--- src/rtl/dr_pkg.sv ---
// dr_pkg: shared encoding, rail index and receiver FSM types for the dual-rail receiver
package dr_pkg;
  typedef enum logic {ENC_TP, ENC_FP} enc_t;
  typedef enum logic [1:0] {IDLE, CHECK, RTZ} rx_state_t;
  localparam int RAIL_NUM = 2;
  localparam int RAIL_T = 1;
  localparam int RAIL_F = 0;
endpackage

--- src/rtl/dr_sync.sv ---
// dr_sync: two-flop synchroniser array with asynchronous clear
module dr_sync #(
  parameter int N = 2
) (
  input  logic         clk,
  input  logic         rst_n,
  input  logic [N-1:0] d,
  output logic [N-1:0] q
);
  logic [N-1:0] meta_q, sync_q;
  always_ff @(posedge clk or negedge rst_n) begin
    if (!rst_n) begin
      meta_q <= '0;
      sync_q <= '0;
    end else begin
      meta_q <= d;
      sync_q <= meta_q;
    end
  end
  assign q = sync_q;
endmodule

--- src/rtl/dr_sync_receiver.sv ---
// dr_sync_receiver: synchronises dual-rail tokens, detects completion and returns the producer acknowledge
module dr_sync_receiver
  import dr_pkg::*;
#(
  parameter enc_t ENC   = ENC_TP,
  parameter int   WIDTH = 1
) (
  input  logic                             clk,
  input  logic                             rst_n,
  input  logic                             en,
  input  logic [WIDTH-1:0][RAIL_NUM-1:0]   dr_in,
  output logic                             ack,
  output logic [WIDTH-1:0]                 data_out,
  output logic                             valid,
  input  logic                             ready,
  output logic                             err
);
  logic [WIDTH-1:0][RAIL_NUM-1:0] sync_in, lvl, snap_q, snap_d, ref_q, ref_d;
  logic [WIDTH-1:0] word, one_hot, bad, data_q, data_d;
  logic complete, illegal, cap;
  logic ack_q, ack_d, valid_q, valid_d, err_q, err_d;
  rx_state_t state_q, state_d;

  dr_sync #(.N(WIDTH * RAIL_NUM)) u_sync (
    .clk  (clk),
    .rst_n(rst_n),
    .d    (dr_in),
    .q    (sync_in)
  );

  // Two-phase compares against the last accepted levels; four-phase reads levels directly.
  assign lvl = (ENC == ENC_FP) ? sync_in : sync_in ^ ref_q;

  always_comb begin
    word    = '0;
    one_hot = '0;
    bad     = '0;
    for (int i = 0; i < WIDTH; i++) begin
      word[i]    = lvl[i][RAIL_T];
      one_hot[i] = lvl[i][RAIL_T] ^ lvl[i][RAIL_F];
      bad[i]     = lvl[i][RAIL_T] & lvl[i][RAIL_F];
    end
  end

  assign complete = &one_hot;
  assign illegal  = |bad;

  always_comb begin
    state_d = state_q;
    snap_d  = snap_q;
    ref_d   = ref_q;
    ack_d   = ack_q;
    data_d  = data_q;
    err_d   = illegal;
    cap     = 1'b0;
    case (state_q)
      IDLE: if (en && complete) begin
        snap_d  = sync_in;
        state_d = CHECK;
      end
      CHECK: if (sync_in != snap_q || !complete) begin
        state_d = IDLE;
      end else if (!valid_q || ready) begin
        cap     = 1'b1;
        data_d  = word;
        ack_d   = (ENC == ENC_FP) ? 1'b1 : !ack_q;
        state_d = (ENC == ENC_FP) ? RTZ : IDLE;
        ref_d   = (ENC == ENC_FP) ? ref_q : snap_q;
      end
      RTZ: if (sync_in == '0) begin
        ack_d   = 1'b0;
        state_d = IDLE;
      end
      default: state_d = IDLE;
    endcase
    valid_d = cap | (valid_q & ~ready);
  end

  always_ff @(posedge clk or negedge rst_n) begin
    if (!rst_n) begin
      state_q <= IDLE;
      snap_q  <= '0;
      ref_q   <= '0;
      ack_q   <= 1'b0;
      data_q  <= '0;
      valid_q <= 1'b0;
      err_q   <= 1'b0;
    end else begin
      state_q <= state_d;
      snap_q  <= snap_d;
      ref_q   <= ref_d;
      ack_q   <= ack_d;
      data_q  <= data_d;
      valid_q <= valid_d;
      err_q   <= err_d;
    end
  end

  assign ack      = ack_q;
  assign data_out = data_q;
  assign valid    = valid_q;
  assign err      = err_q;
endmodule

--- config.mk ---
export PLATFORM = asap7
export DESIGN_NAME = dr_sync_receiver
export DESIGN_NICKNAME = d
export VERILOG_FILES = /design/src/rtl/dr_pkg.sv /design/src/rtl/dr_sync.sv /design/src/rtl/dr_sync_receiver.sv
export SDC_FILE = /design/constraint.sdc
export NUM_CORES = 1
export LEC_CHECK = 0
export CORE_AREA = 1 1 5.1 5.3
export CORNER = BC
export CTS_BUF_LIST = BUFx4_ASAP7_75t_R BUFx8_ASAP7_75t_R BUFx16f_ASAP7_75t_R
export CTS_CLUSTER_SIZE = 12
export DETAILED_ROUTE_END_ITERATION = 6
export DIE_AREA = 0 0 6.1 6.3
export DONT_BUFFER_PORTS = 1
export PLACE_DENSITY = 0.66
export RECOVER_POWER = 100
export SLEW_MARGIN = 15
export SYNTH_ARGS = -nofsm -noshare
export SYNTH_HDL_FRONTEND = slang
export SYNTH_SLANG_ARGS = --single-unit
--- constraint.sdc ---
# times in ps, capacitances in fF
create_clock -name clk -period 480 [get_ports clk]
set_input_delay 48 -clock clk [delete_from_list [all_inputs] [get_ports clk]]
set_output_delay 48 -clock clk [all_outputs]
set_load 2 [all_outputs]
# Word level (Yosys, flattened, before mapping)
# Index checks and enable logic that the tools add are counted.
# word_totals
reg_bits	14
input_bits	6
out_inout_bits	4
# op_classes
eq_ne	8
muxes	12
bitwise_logic	7
reduce_logical	13
# op_table
op	count
2-to-1 mux 2 bit	4
!= test 2 bit (second input constant)	4
2-to-1 mux 1 bit	6
case mux 2 bit (3 select lines)	1
AND reduction 3 bit	2
logical NOT 2 bit	2
AND reduction 4 bit	1
logical NOT 1 bit	3
!= test 3 bit (second input constant)	1
bitwise AND 1 bit	2
equality test 2 x 1 -> 1 bit (second input constant)	1
equality test 2 bit (second input constant)	1
logical OR 1 bit	2
!= test 2 bit	1
inverter 1 bit	2
case mux 1 bit (2 select lines)	1
AND reduction 2 bit	1
nonzero test 2 bit	1
XOR 2 bit	1
logical AND 1 bit	1
OR 1 bit	1
XOR 1 bit	1

# Longest topological paths before layout
# Gate-level depths: netlist of the first run.
# logic_depth
ltp_word	7
ltp_mapped	4
mapped_depth_nobuf	4

# Cells and area by module
# From an unflattened synthesis of the first run, not the netlist that was laid out.
# unflattened
hier_cells	52
area_unflattened_um2	8.719
# modules_own_cells
module	instances	cells_each	area_per_inst_um2
dr_sync_receiver	1	43	6.867
dr_sync	1	9	1.852

# Least setup slack after synthesis of the first run
# Ideal clock, no wire load.
# synth_path
kind	reg2reg
startpoint	register u_sync.sync_q[0] (netlist: u_sync.q[0])
endpoint	register ack_q (netlist: ack)
setup_time_ps	15.3
arrival_ps	149.6
t_required_ps	464.7
setup_slack_ps	315.1
stages_incl_launch_ff	5
path_buffers	0
cell_sequence	DFFASRHQNx1 > XOR2x2 > XNOR2x2 > NAND3x2 > XNOR2x1
# synth_between
elab_chain_len	6
word_cells_on_any_way	9
cone_classes	eq/ne (3); bitwise (2); reduce/logical (4)
# synth_rtl
element	line_no	text
start: declaration	dr_sync.sv:10	logic [N-1:0] meta_q, sync_q;
start signal: assignment	dr_sync.sv:17	sync_q <= meta_q;
XOR 2 bit	dr_sync_receiver.sv:32	assign lvl = (ENC == ENC_FP) ? sync_in : sync_in ^ ref_q;
XOR 1 bit	dr_sync_receiver.sv:40	one_hot[i] = lvl[i][RAIL_T] ^ lvl[i][RAIL_F];
logical NOT 1 bit	dr_sync_receiver.sv:61	CHECK: if (sync_in != snap_q || !complete) begin
logical OR 1 bit	dr_sync_receiver.sv:61	
!= test 2 bit (no line)	-	
AND reduction 4 bit (no line) (*)	-	
end signal: assignment	dr_sync_receiver.sv:92	ack_q <= ack_d;
end: declaration	dr_sync_receiver.sv:21	logic ack_q, ack_d, valid_q, valid_d, err_q, err_d;
# Mark *: on every way between the ends. The rest lies on a longest branch, timed or not.
# A chain may end at the register's enable or synchronous reset.

# Final worst setup path of the first run
# Same ends and word-level chain as after synthesis.

==> results of run 1 <==
## logic make-up (layout without fill, tap and decap cells)
kind of cell / Yosys count / after routing
XOR/XNOR: 6 / 6
other: 1 / 13
AND/OR/NAND/NOR: 12 / 12
buffers and inverters: 8 / 15
AO/OA/AOI/OAI: 7 / 7
flip-flops: 13 / 13
## sequential cells by signal (all words and copies together) (netlist names)
name,cells
state_q,1
data_out,1
err,1
snap_q,2
u_sync.q,2
ref_q,2
u_sync.meta_q,2
ack,1
valid,1
## through the flow
stage	cell area (um^2)	hold WS (ps)	power (W)	cells
after floorplan	9.11	30.8	0.000117	59
after global placement	9.99	31.2	0.000122	89
after detailed placement	9.99	31.3	0.000122	89
after CTS	10.6	10.0	0.000156	96
after global routing	10.5	8.98	0.000158	96
final	10.5	10.4	0.000153	96
## final cells by class
class / instances / area (um^2)
clock buffers: 4 / 0.408
fillers: 74 / 5.92
tie cells: 13 / 0.569
multi-input cells: 25 / 3.13
inverters: 8 / 0.350
repair buffers: 3 / 0.219
well taps: 30 / 0.875
flip-flops and latches: 13 / 4.93
## cells in the mapped netlist (all sizes together)
| cell type | instances |
|---|---|
| AND2 | 2 |
| AND3 | 1 |
| AND4 | 5 |
| AO21 | 1 |
| AO22 | 1 |
| AOI21 | 5 |
| DFFASRHQN | 13 |
| INV | 8 |
| NAND3 | 2 |
| NOR2 | 1 |
| OR2 | 1 |
| TIEHI | 1 |
| XNOR2 | 5 |
| XOR2 | 1 |
## report_power, final
group	switching [W]	internal (W)
sequential	0.0000115	0.0000558
combinational	0.0000278	0.0000250
clock	0.0000128	0.0000198
total	0.0000521	0.000101
## what timing repair did
action / in CTS / in global routing
hold buffers: 3 / 0
resized for setup: 0 / 0
setup endpoints to repair: 0 / 0
hold endpoints to repair: 15 / 0
setup buffers: 0 / 0
## worst max-delay path: cells and delay by family (launching register included)
kind	cells	cell delay (ps)
xor gates and xnor gates	3	86
DFF	1	49
and+or+nand+nor	1	29
## routing by layer
| layer | part of all wire | wire [um] | up-vias | global-route usage |
|---|---|---|---|---|
| M1 | - | - | 174 | - |
| M2 | 0.35 | 40 | 246 | 0.0865 |
| M3 | 0.49 | 55 | 23 | 0.0740 |
| M4 | 0.080 | 9 | 8 | 0.0206 |
| M5 | 0.062 | 7 | 0 | 0.0305 |
| M6 | 0 | 0 | 0 | 0 |
| M7 | 0 | 0 | - | 0 |
## final timing paths
kind / to
worst max register to register: ack
worst min-delay path: u_sync.meta_q[0]
worst min register to register: u_sync.q[0]
worst max-delay path: ack
min in group asynchronous: u_sync.meta_q[1]
max in group asynchronous: ack
==> reports/metrics.cfg, run 1 <==
[placement]
final_wtd_congestion=0.484
dpl.hpwl_um=92
portBuffers=0
pre_cts_ws_ps=310

[logic_synthesis]
yosys.area_share.xor_xnor=0.115
postSynthCellCount=47
synthAdderAreaFrac=0
syn_area_um2=8.59
synthDominantCellAreaShare=0.574
synth-seq-cells=13
synthSimpleGateAreaFrac=0.171
seq_area_frac_synth=0.574
synth_compound_area_frac=0.0934
synthTopCellsByArea=DFFASRHQNx1, AND4x2, AOI21x1, XNOR2x2, INVx1
syn-mean-instance-area_um2=0.183
yosys_warnings=1
combinational_family_with_the_most_area_after_synthesis=simple AND/OR/NAND/NOR gates
biggest_area_consumer_among_synthesized_cells=DFFASRHQNx1
synth_cell_type_count=16

[finish]
num_antenna_cells=0
nets=73
layout-drive-gt1-share=0.288
flow.area_growth_from_synthesis_pct=22.1
highest_count_cells_in_the_layout_ignoring_fill_and_taps=DFFASRHQNx1, TIEHIx1, INVx1, AND4x2, AOI21x1
postLayoutCoreUtil=0.639

[critical_path]
timing.critical_path.fanout_max=9
endpoint_kind=flip-flop
critical_path.reg2reg.startpoint=u_sync.q[0]
worst_setup_start_kind=flip-flop
cp_data_required_time_ps=502
crit_path_top_delay_cell=DFFASRHQNx1
reg2reg_slack_ps=301
criticalPathCategory=flip-flop to flip-flop
timing.reg2reg.worst_path_depth=4
cp_slowest_stage_delay_ps=49
cell_chain_critical_path=XOR2x2 -> XNOR2x2 -> NAND3x1 -> XNOR2x1
worst_setup_path_startpoint=u_sync.q[0]
crit_arrival_ps=201

[timing]
period_share=0.373
maxSlewViolCount=0
worst-slew-pin-transition_ps=44.3
finalSetupTns_ps=0
finalSetupViolCount=0
max_clock_freq_ghz=5.59
timing.final.hold_violations=0
clock_skew_ps=1.24
timing.final.ws_setup_ps=301
max-slew-margin-rel=0.862
rsz_0062_raised_after_global_routing=no
layout_min_cycle_time_ps=179

[grt]
globalRouteOverflowTotal=0
grt_pass1_vias=429
largest_net_degree_at_the_start_of_global_routing=14
grtUsageTotal=0.0424
wire_length_of_the_first_global_routing_pass_um=192

[cts]
max-clock-path-buffers=2
worst_skew_pair.late_latency_ps=36
clockRootBuffer=BUFx4
clock_tree.htree_level_count=1
cts_inserted_buffers=3
cts_tree=done
cts_sinks=13
worst_path_clk_slew_ps=12

[detailed_routing]
routed_wirelength_um=113
drtAntennaViolNets=0
dr_total_vias=451
detailedRoute.firstIterationViolations=11
route.detailed.vias_per_inst=4.70
drt_pass1_iterations=4
drc=0
avg_wl_per_cell_um=1.18

[power_and_ir_drop]
power.leakage_nw=4.60
peakVddDrop_mv=4.09
power_density_nw_per_um2=14600

[status]
status=finished clean

[floorplan]
start_util=0.524
die_y_um=6.30
fp.dieArea_um2=38.4
die_x_um=6.10
core.rowCount=15
coreArea_um2=16.4
pin_count=10

[min_path]
min_path_type=input pin to flip-flop
worstHoldPathCells=1
min_from=dr_in[0]

[run]
cap_viol_max_count=0

Note: power is estimated with default switching activity, not from simulation.
==> run 2, diff against run 1 <==
- clock period: 480 -> 185 ps (I/O delays scaled with it)
==> reports/metrics.cfg, run 2 (synthesis gave the netlist of run 1 again) <==
[critical_path]
endpoint_kind=flip-flop  ; unchanged
timing.critical_path.fanout_max=9  ; unchanged
crit_arrival_ps=195  ; was 201 ps
worst_setup_start_kind=flip-flop  ; unchanged
criticalPathCategory=flip-flop to flip-flop  ; unchanged
cp_data_required_time_ps=208  ; was 502 ps

[cts]
postCtsSetupRepairBufs=0  ; unchanged
max-clock-path-buffers=2  ; unchanged
worst_skew_pair.late_latency_ps=36  ; about the same
cts_tree=done  ; unchanged
worst_path_clk_slew_ps=13  ; was 12 ps
cts_inserted_buffers=3  ; unchanged
clockRootBuffer=BUFx4  ; unchanged
clock_tree.htree_level_count=1  ; unchanged
cts_sinks=13  ; unchanged

[run]
cap_viol_max_count=0  ; unchanged

[power_and_ir_drop]
sequentialPowerShare=0.429  ; was 0.441
power.clock.fraction=0.210  ; was 0.213
p_sw_w=0.000142  ; was 0.0000521 W
peakVddDrop_mv=8.56  ; was 4.09 mV
netSwitchingFraction=0.348  ; was 0.341
finalPower_w=0.000406  ; was 0.000153 W
internal_power_w=0.000265  ; was 0.000101 W
power_density_nw_per_um2=36300  ; was 14600 nW/um^2
power.leakage_nw=5.06  ; was 4.60 nW
power_frac_comb=0.361  ; was 0.346

[detailed_routing]
m3_length_um=55  ; unchanged
detailedRoute.firstIterationViolations=11  ; unchanged
routed_wirelength_um=115  ; was 113 um
drc=0  ; unchanged
drtAntennaViolNets=0  ; unchanged
m2_length_um=40  ; unchanged
wl_m4_um=13  ; was 9 um
avg_wl_per_cell_um=1.11  ; was 1.18 um
drt_pass1_iterations=2  ; was 4
dr_total_vias=486  ; was 451
route.detailed.vias_per_inst=4.67  ; was 4.70

[placement]
final_wtd_congestion=0.484  ; about the same
dpl.hpwl_um=88.9  ; was 92 um
portBuffers=0  ; unchanged

[timing]
finalSetupViolCount=0  ; unchanged
clock_skew_ps=1.20  ; was 1.24 ps
finalSetupTns_ps=0  ; unchanged
timing.final.hold_violations=0  ; unchanged
maxSlewViolCount=0  ; unchanged
worst-slew-pin-transition_ps=41.7  ; was 44.3 ps
period_share=0.932  ; was 0.373
max_clock_freq_ghz=5.80  ; was 5.59 GHz
layout_min_cycle_time_ps=172  ; was 179 ps
rsz_0062_raised_after_global_routing=no  ; unchanged
max-slew-margin-rel=0.870  ; was 0.862

[grt]
grt_pass1_vias=505  ; was 429
globalRouteOverflowTotal=0  ; unchanged
grtUsageTotal=0.0451  ; was 0.0424
wire_length_of_the_first_global_routing_pass_um=210  ; was 192 um
largest_net_degree_at_the_start_of_global_routing=14  ; unchanged

[floorplan]
coreArea_um2=16.4  ; unchanged
pin_count=10  ; unchanged
core.rowCount=15  ; unchanged
die_y_um=6.30  ; unchanged
fp.dieArea_um2=38.4  ; unchanged
die_x_um=6.10  ; unchanged
start_util=0.524  ; unchanged

[finish]
layout-drive-gt1-share=0.378  ; was 0.288
flow.area_growth_from_synthesis_pct=30.4  ; was 22.1%
highest_count_cells_in_the_layout_ignoring_fill_and_taps=DFFASRHQNx1, TIEHIx1, BUFx2, INVx1  ; was DFFASRHQNx1, TIEHIx1, INVx1, AND4x2, AOI21x1
num_antenna_cells=0  ; unchanged
regArea_um2=4.93  ; unchanged
area_of_combinational_cells_with_multiple_inputs_um2=3.27  ; was 3.13 um^2
n_fill_cell=81  ; was 74
nets=81  ; was 73

[min_path]
min_path_type=input pin to flip-flop  ; unchanged

[status]
status=finished clean  ; unchanged

run 2: cell types whose count changed in the layout (fill, tap and decap cells not counted):
cell	delta
BUFx2	+8
NAND3x1	-1
NAND3x2	+1
run 2: per-stage QoR:
| stage | instances | hold WS (ps) | utilization | instance area, um^2 | setup slack [ps] |
|---|---|---|---|---|---|
| finish | 104 | 0.278 | 0.683 | 11.2 | 12.6 |
| global route | 104 | 0.791 | 0.683 | 11.2 | 8.69 |
| CTS | 104 | 0.303 | 0.683 | 11.2 | 13.2 |
| detailed placement | 89 | 1.82 | 0.609 | 9.99 | 15.4 |
| global placement | 89 | 1.83 | 0.609 | 9.99 | 16.7 |
| floorplan | 59 | 1.60 | - | 9.11 | 20.1 |
run 2: path summary, 6_finish.rpt:
kind                                   from               end  slack (ps)  depth (start not counted)
setup / recovery                u_sync.q[0]               ack          13                          4
hold / removal                        ready             valid         0.3                          3
setup reg to reg                u_sync.q[0]               ack          13                          4
hold reg to reg            u_sync.meta_q[1]       u_sync.q[1]          31                          1
max in group asynchronous             rst_n        state_q[0]         168                          3
min in group asynchronous             rst_n  u_sync.meta_q[1]           6                          3
run 2: timing repair:
action                                 in CTS  in global routing
endpoints found under the hold margin      19                  0
resized for setup                           0                  0
hold buffers                               11                  0
run 2: critical path, stage by stage (launching register included):
cell	delay (ps)
DFFASRHQNx1	50
XOR2x2	31
XNOR2x2	37
NAND3x2	22
XNOR2x1	18
run 2: cell type report:
cell class | instances | share of cell area
flip-flops and latches | 13 | 0.440
well taps | 30 | 0.0781
inverters | 8 | 0.0313
tie cells | 13 | 0.0508
multi-input cells | 25 | 0.292
repair buffers | 11 | 0.0716
clock buffers | 4 | 0.0365
run 2: power groups by stage:
stage | Sequential, W | Combinational [W] | Clock [W]
final | 0.000174 | 0.000147 | 0.0000855
after floorplan | 0.000173 | 0.000131 | 0
after CTS | 0.000175 | 0.000147 | 0.0000858
after global routing | 0.000177 | 0.000153 | 0.0000895
after detailed placement | 0.000177 | 0.000139 | 0
after global placement | 0.000177 | 0.000139 | 0
run 2: per-layer routing:
| layer | GRT usage | share of wire | up-vias |
|---|---|---|---|
| M1 | - | - | 190 |
| M2 | 0.0940 | 0.35 | 263 |
| M3 | 0.0757 | 0.48 | 24 |
| M4 | 0.0264 | 0.11 | 9 |
| M5 | 0.0305 | 0.052 | 0 |
| M6 | 0 | 0 | 0 |
| M7 | 0 | 0 | - |
==> run 3, diff against run 2 <==
- PLACE_DENSITY: 0.66 -> 0.7
==> reports/metrics.cfg, run 3 (synthesis gave the netlist of run 1 again) <==
[timing]
layout_min_cycle_time_ps=171  ; was 172 ps
timing.final.ws_setup_ps=13.8  ; was 12.6 ps
finalSetupViolCount=0  ; unchanged
timing.final.hold_violations=0  ; unchanged
maxSlewViolCount=0  ; unchanged
worst-slew-pin-transition_ps=41.2  ; was 41.7 ps
max_clock_freq_ghz=5.84  ; was 5.80 GHz
max-slew-margin-rel=0.871  ; was 0.870
clock_skew_ps=1.19  ; was 1.20 ps
period_share=0.925  ; was 0.932
rsz_0062_raised_after_global_routing=no  ; unchanged
finalSetupTns_ps=0  ; unchanged

[grt]
grt_pass1_vias=483  ; was 505
grtUsageTotal=0.0439  ; was 0.0451
globalRouteOverflowTotal=0  ; unchanged
largest_net_degree_at_the_start_of_global_routing=14  ; unchanged
wire_length_of_the_first_global_routing_pass_um=200  ; was 210 um

[floorplan]
fp.dieArea_um2=38.4  ; unchanged
coreArea_um2=16.4  ; unchanged
pin_count=10  ; unchanged
start_util=0.524  ; unchanged
die_x_um=6.10  ; unchanged
die_y_um=6.30  ; unchanged
core.rowCount=15  ; unchanged

[critical_path]
worst_setup_path_startpoint=u_sync.q[0]  ; unchanged
criticalPathCategory=flip-flop to flip-flop  ; unchanged
worst_setup_start_kind=flip-flop  ; unchanged
critical_path.reg2reg.startpoint=u_sync.q[0]  ; unchanged
crit_arrival_ps=194  ; was 195 ps
cp_data_required_time_ps=208  ; about the same
timing.critical_path.fanout_max=9  ; unchanged
endpoint_kind=flip-flop  ; unchanged

[run]
cap_viol_max_count=0  ; unchanged

[cts]
max-clock-path-buffers=2  ; unchanged
worst_skew_pair.late_latency_ps=36  ; about the same
clockRootBuffer=BUFx4  ; unchanged
cts_inserted_buffers=3  ; unchanged
clock_tree.htree_level_count=1  ; unchanged
cts_tree=done  ; unchanged
cts_sinks=13  ; unchanged
worst_path_clk_slew_ps=12  ; was 13 ps

[power_and_ir_drop]
peakVddDrop_mv=7.50  ; was 8.56 mV
power_density_nw_per_um2=36200  ; was 36300 nW/um^2
power.leakage_nw=5.06  ; unchanged

[detailed_routing]
drt_pass1_iterations=3  ; was 2
routed_wirelength_um=118  ; was 115 um
drc=0  ; unchanged
route.detailed.vias_per_inst=4.65  ; was 4.67
detailedRoute.firstIterationViolations=18  ; was 11
avg_wl_per_cell_um=1.13  ; was 1.11 um
dr_total_vias=484  ; was 486
drtAntennaViolNets=0  ; unchanged

[finish]
flow.area_growth_from_synthesis_pct=30.4  ; unchanged
layout-drive-gt1-share=0.378  ; unchanged
num_antenna_cells=0  ; unchanged
highest_count_cells_in_the_layout_ignoring_fill_and_taps=DFFASRHQNx1, TIEHIx1, BUFx2, INVx1  ; unchanged
regArea_um2=4.93  ; unchanged
postLayoutCoreUtil=0.683  ; unchanged
finished_cell_area_um2=11.2  ; unchanged
nets=81  ; unchanged
area_of_combinational_cells_with_multiple_inputs_um2=3.27  ; unchanged
n_fill_cell=93  ; was 81
post_layout_nonfiller_instances=104  ; unchanged

[status]
status=finished clean  ; unchanged

[placement]
pre_cts_ws_ps=15.3  ; was 15.4 ps
dp.cells=89  ; unchanged
dpl.hpwl_um=91.8  ; was 88.9 um
portBuffers=0  ; unchanged
placed_cell_area_um2=9.99  ; unchanged
final_wtd_congestion=0.471  ; was 0.484

[min_path]
min_path_type=input pin to flip-flop  ; unchanged
min_from=ready  ; unchanged

==> run 3: cell counts in the layout (fill, tap and decap cells not counted) <==
No cell type changed its count.
==> run 3: worst max-delay path, cell delays in order, from the launching register on <==
cell and delay (ps):
DFFASRHQNx1 50, XOR2x2 31, XNOR2x2 36, NAND3x2 22, XNOR2x1 18
==> run 3: worst paths after layout <==
check / to / slack, ps / cells past startpoint
hold reg to reg: u_sync.q[1] / 32 / 1
min in group asynchronous: ack / 7 / 3
max in group asynchronous: snap_q[1] / 168 / 3
hold / removal: valid / 0.03 / 3
setup reg to reg: ack / 14 / 4
setup / recovery: ack / 14 / 4
==> run 3: what timing repair did <==
item,in CTS,in global routing
resized for setup,0,0
endpoints found under the hold margin,19,0
setup buffers,0,0
endpoints found under the setup margin,0,0
hold buffers,11,0
==> run 3: where the power goes <==
| part | leakage (nW) | internal (W) | switching (W) |
|---|---|---|---|
| registers | 1.54 | 0.000145 | 0.0000296 |
| clock network | 0.304 | 0.0000514 | 0.0000327 |
| logic | 3.22 | 0.0000686 | 0.0000779 |
==> run 3: final cells by class <==
type | count | area share
clock buffers | 4 | 0.0365
inverters | 8 | 0.0313
multi-input cells | 25 | 0.292
flip-flops and latches | 13 | 0.440
well taps | 30 | 0.0781
tie cells | 13 | 0.0508
repair buffers | 11 | 0.0716
==> run 3: through the flow <==
step,power (W),hold slack (ps)
finish,0.000405,0.0277
global route,0.000419,0.162
CTS,0.000407,0.139
detailed placement,0.000317,1.84
global placement,0.000316,1.84
floorplan,0.000305,1.60
==> run 3: routing by layer <==
layer | vias up | wire [um] | global-route usage
M4 | 5 | 13 | 0.0218
M1 | 188 | - | -
M7 | - | 0 | 0
M3 | 26 | 60 | 0.0806
M6 | 0 | 0 | 0
M2 | 265 | 39 | 0.0888
M5 | 0 | 5 | 0.0272
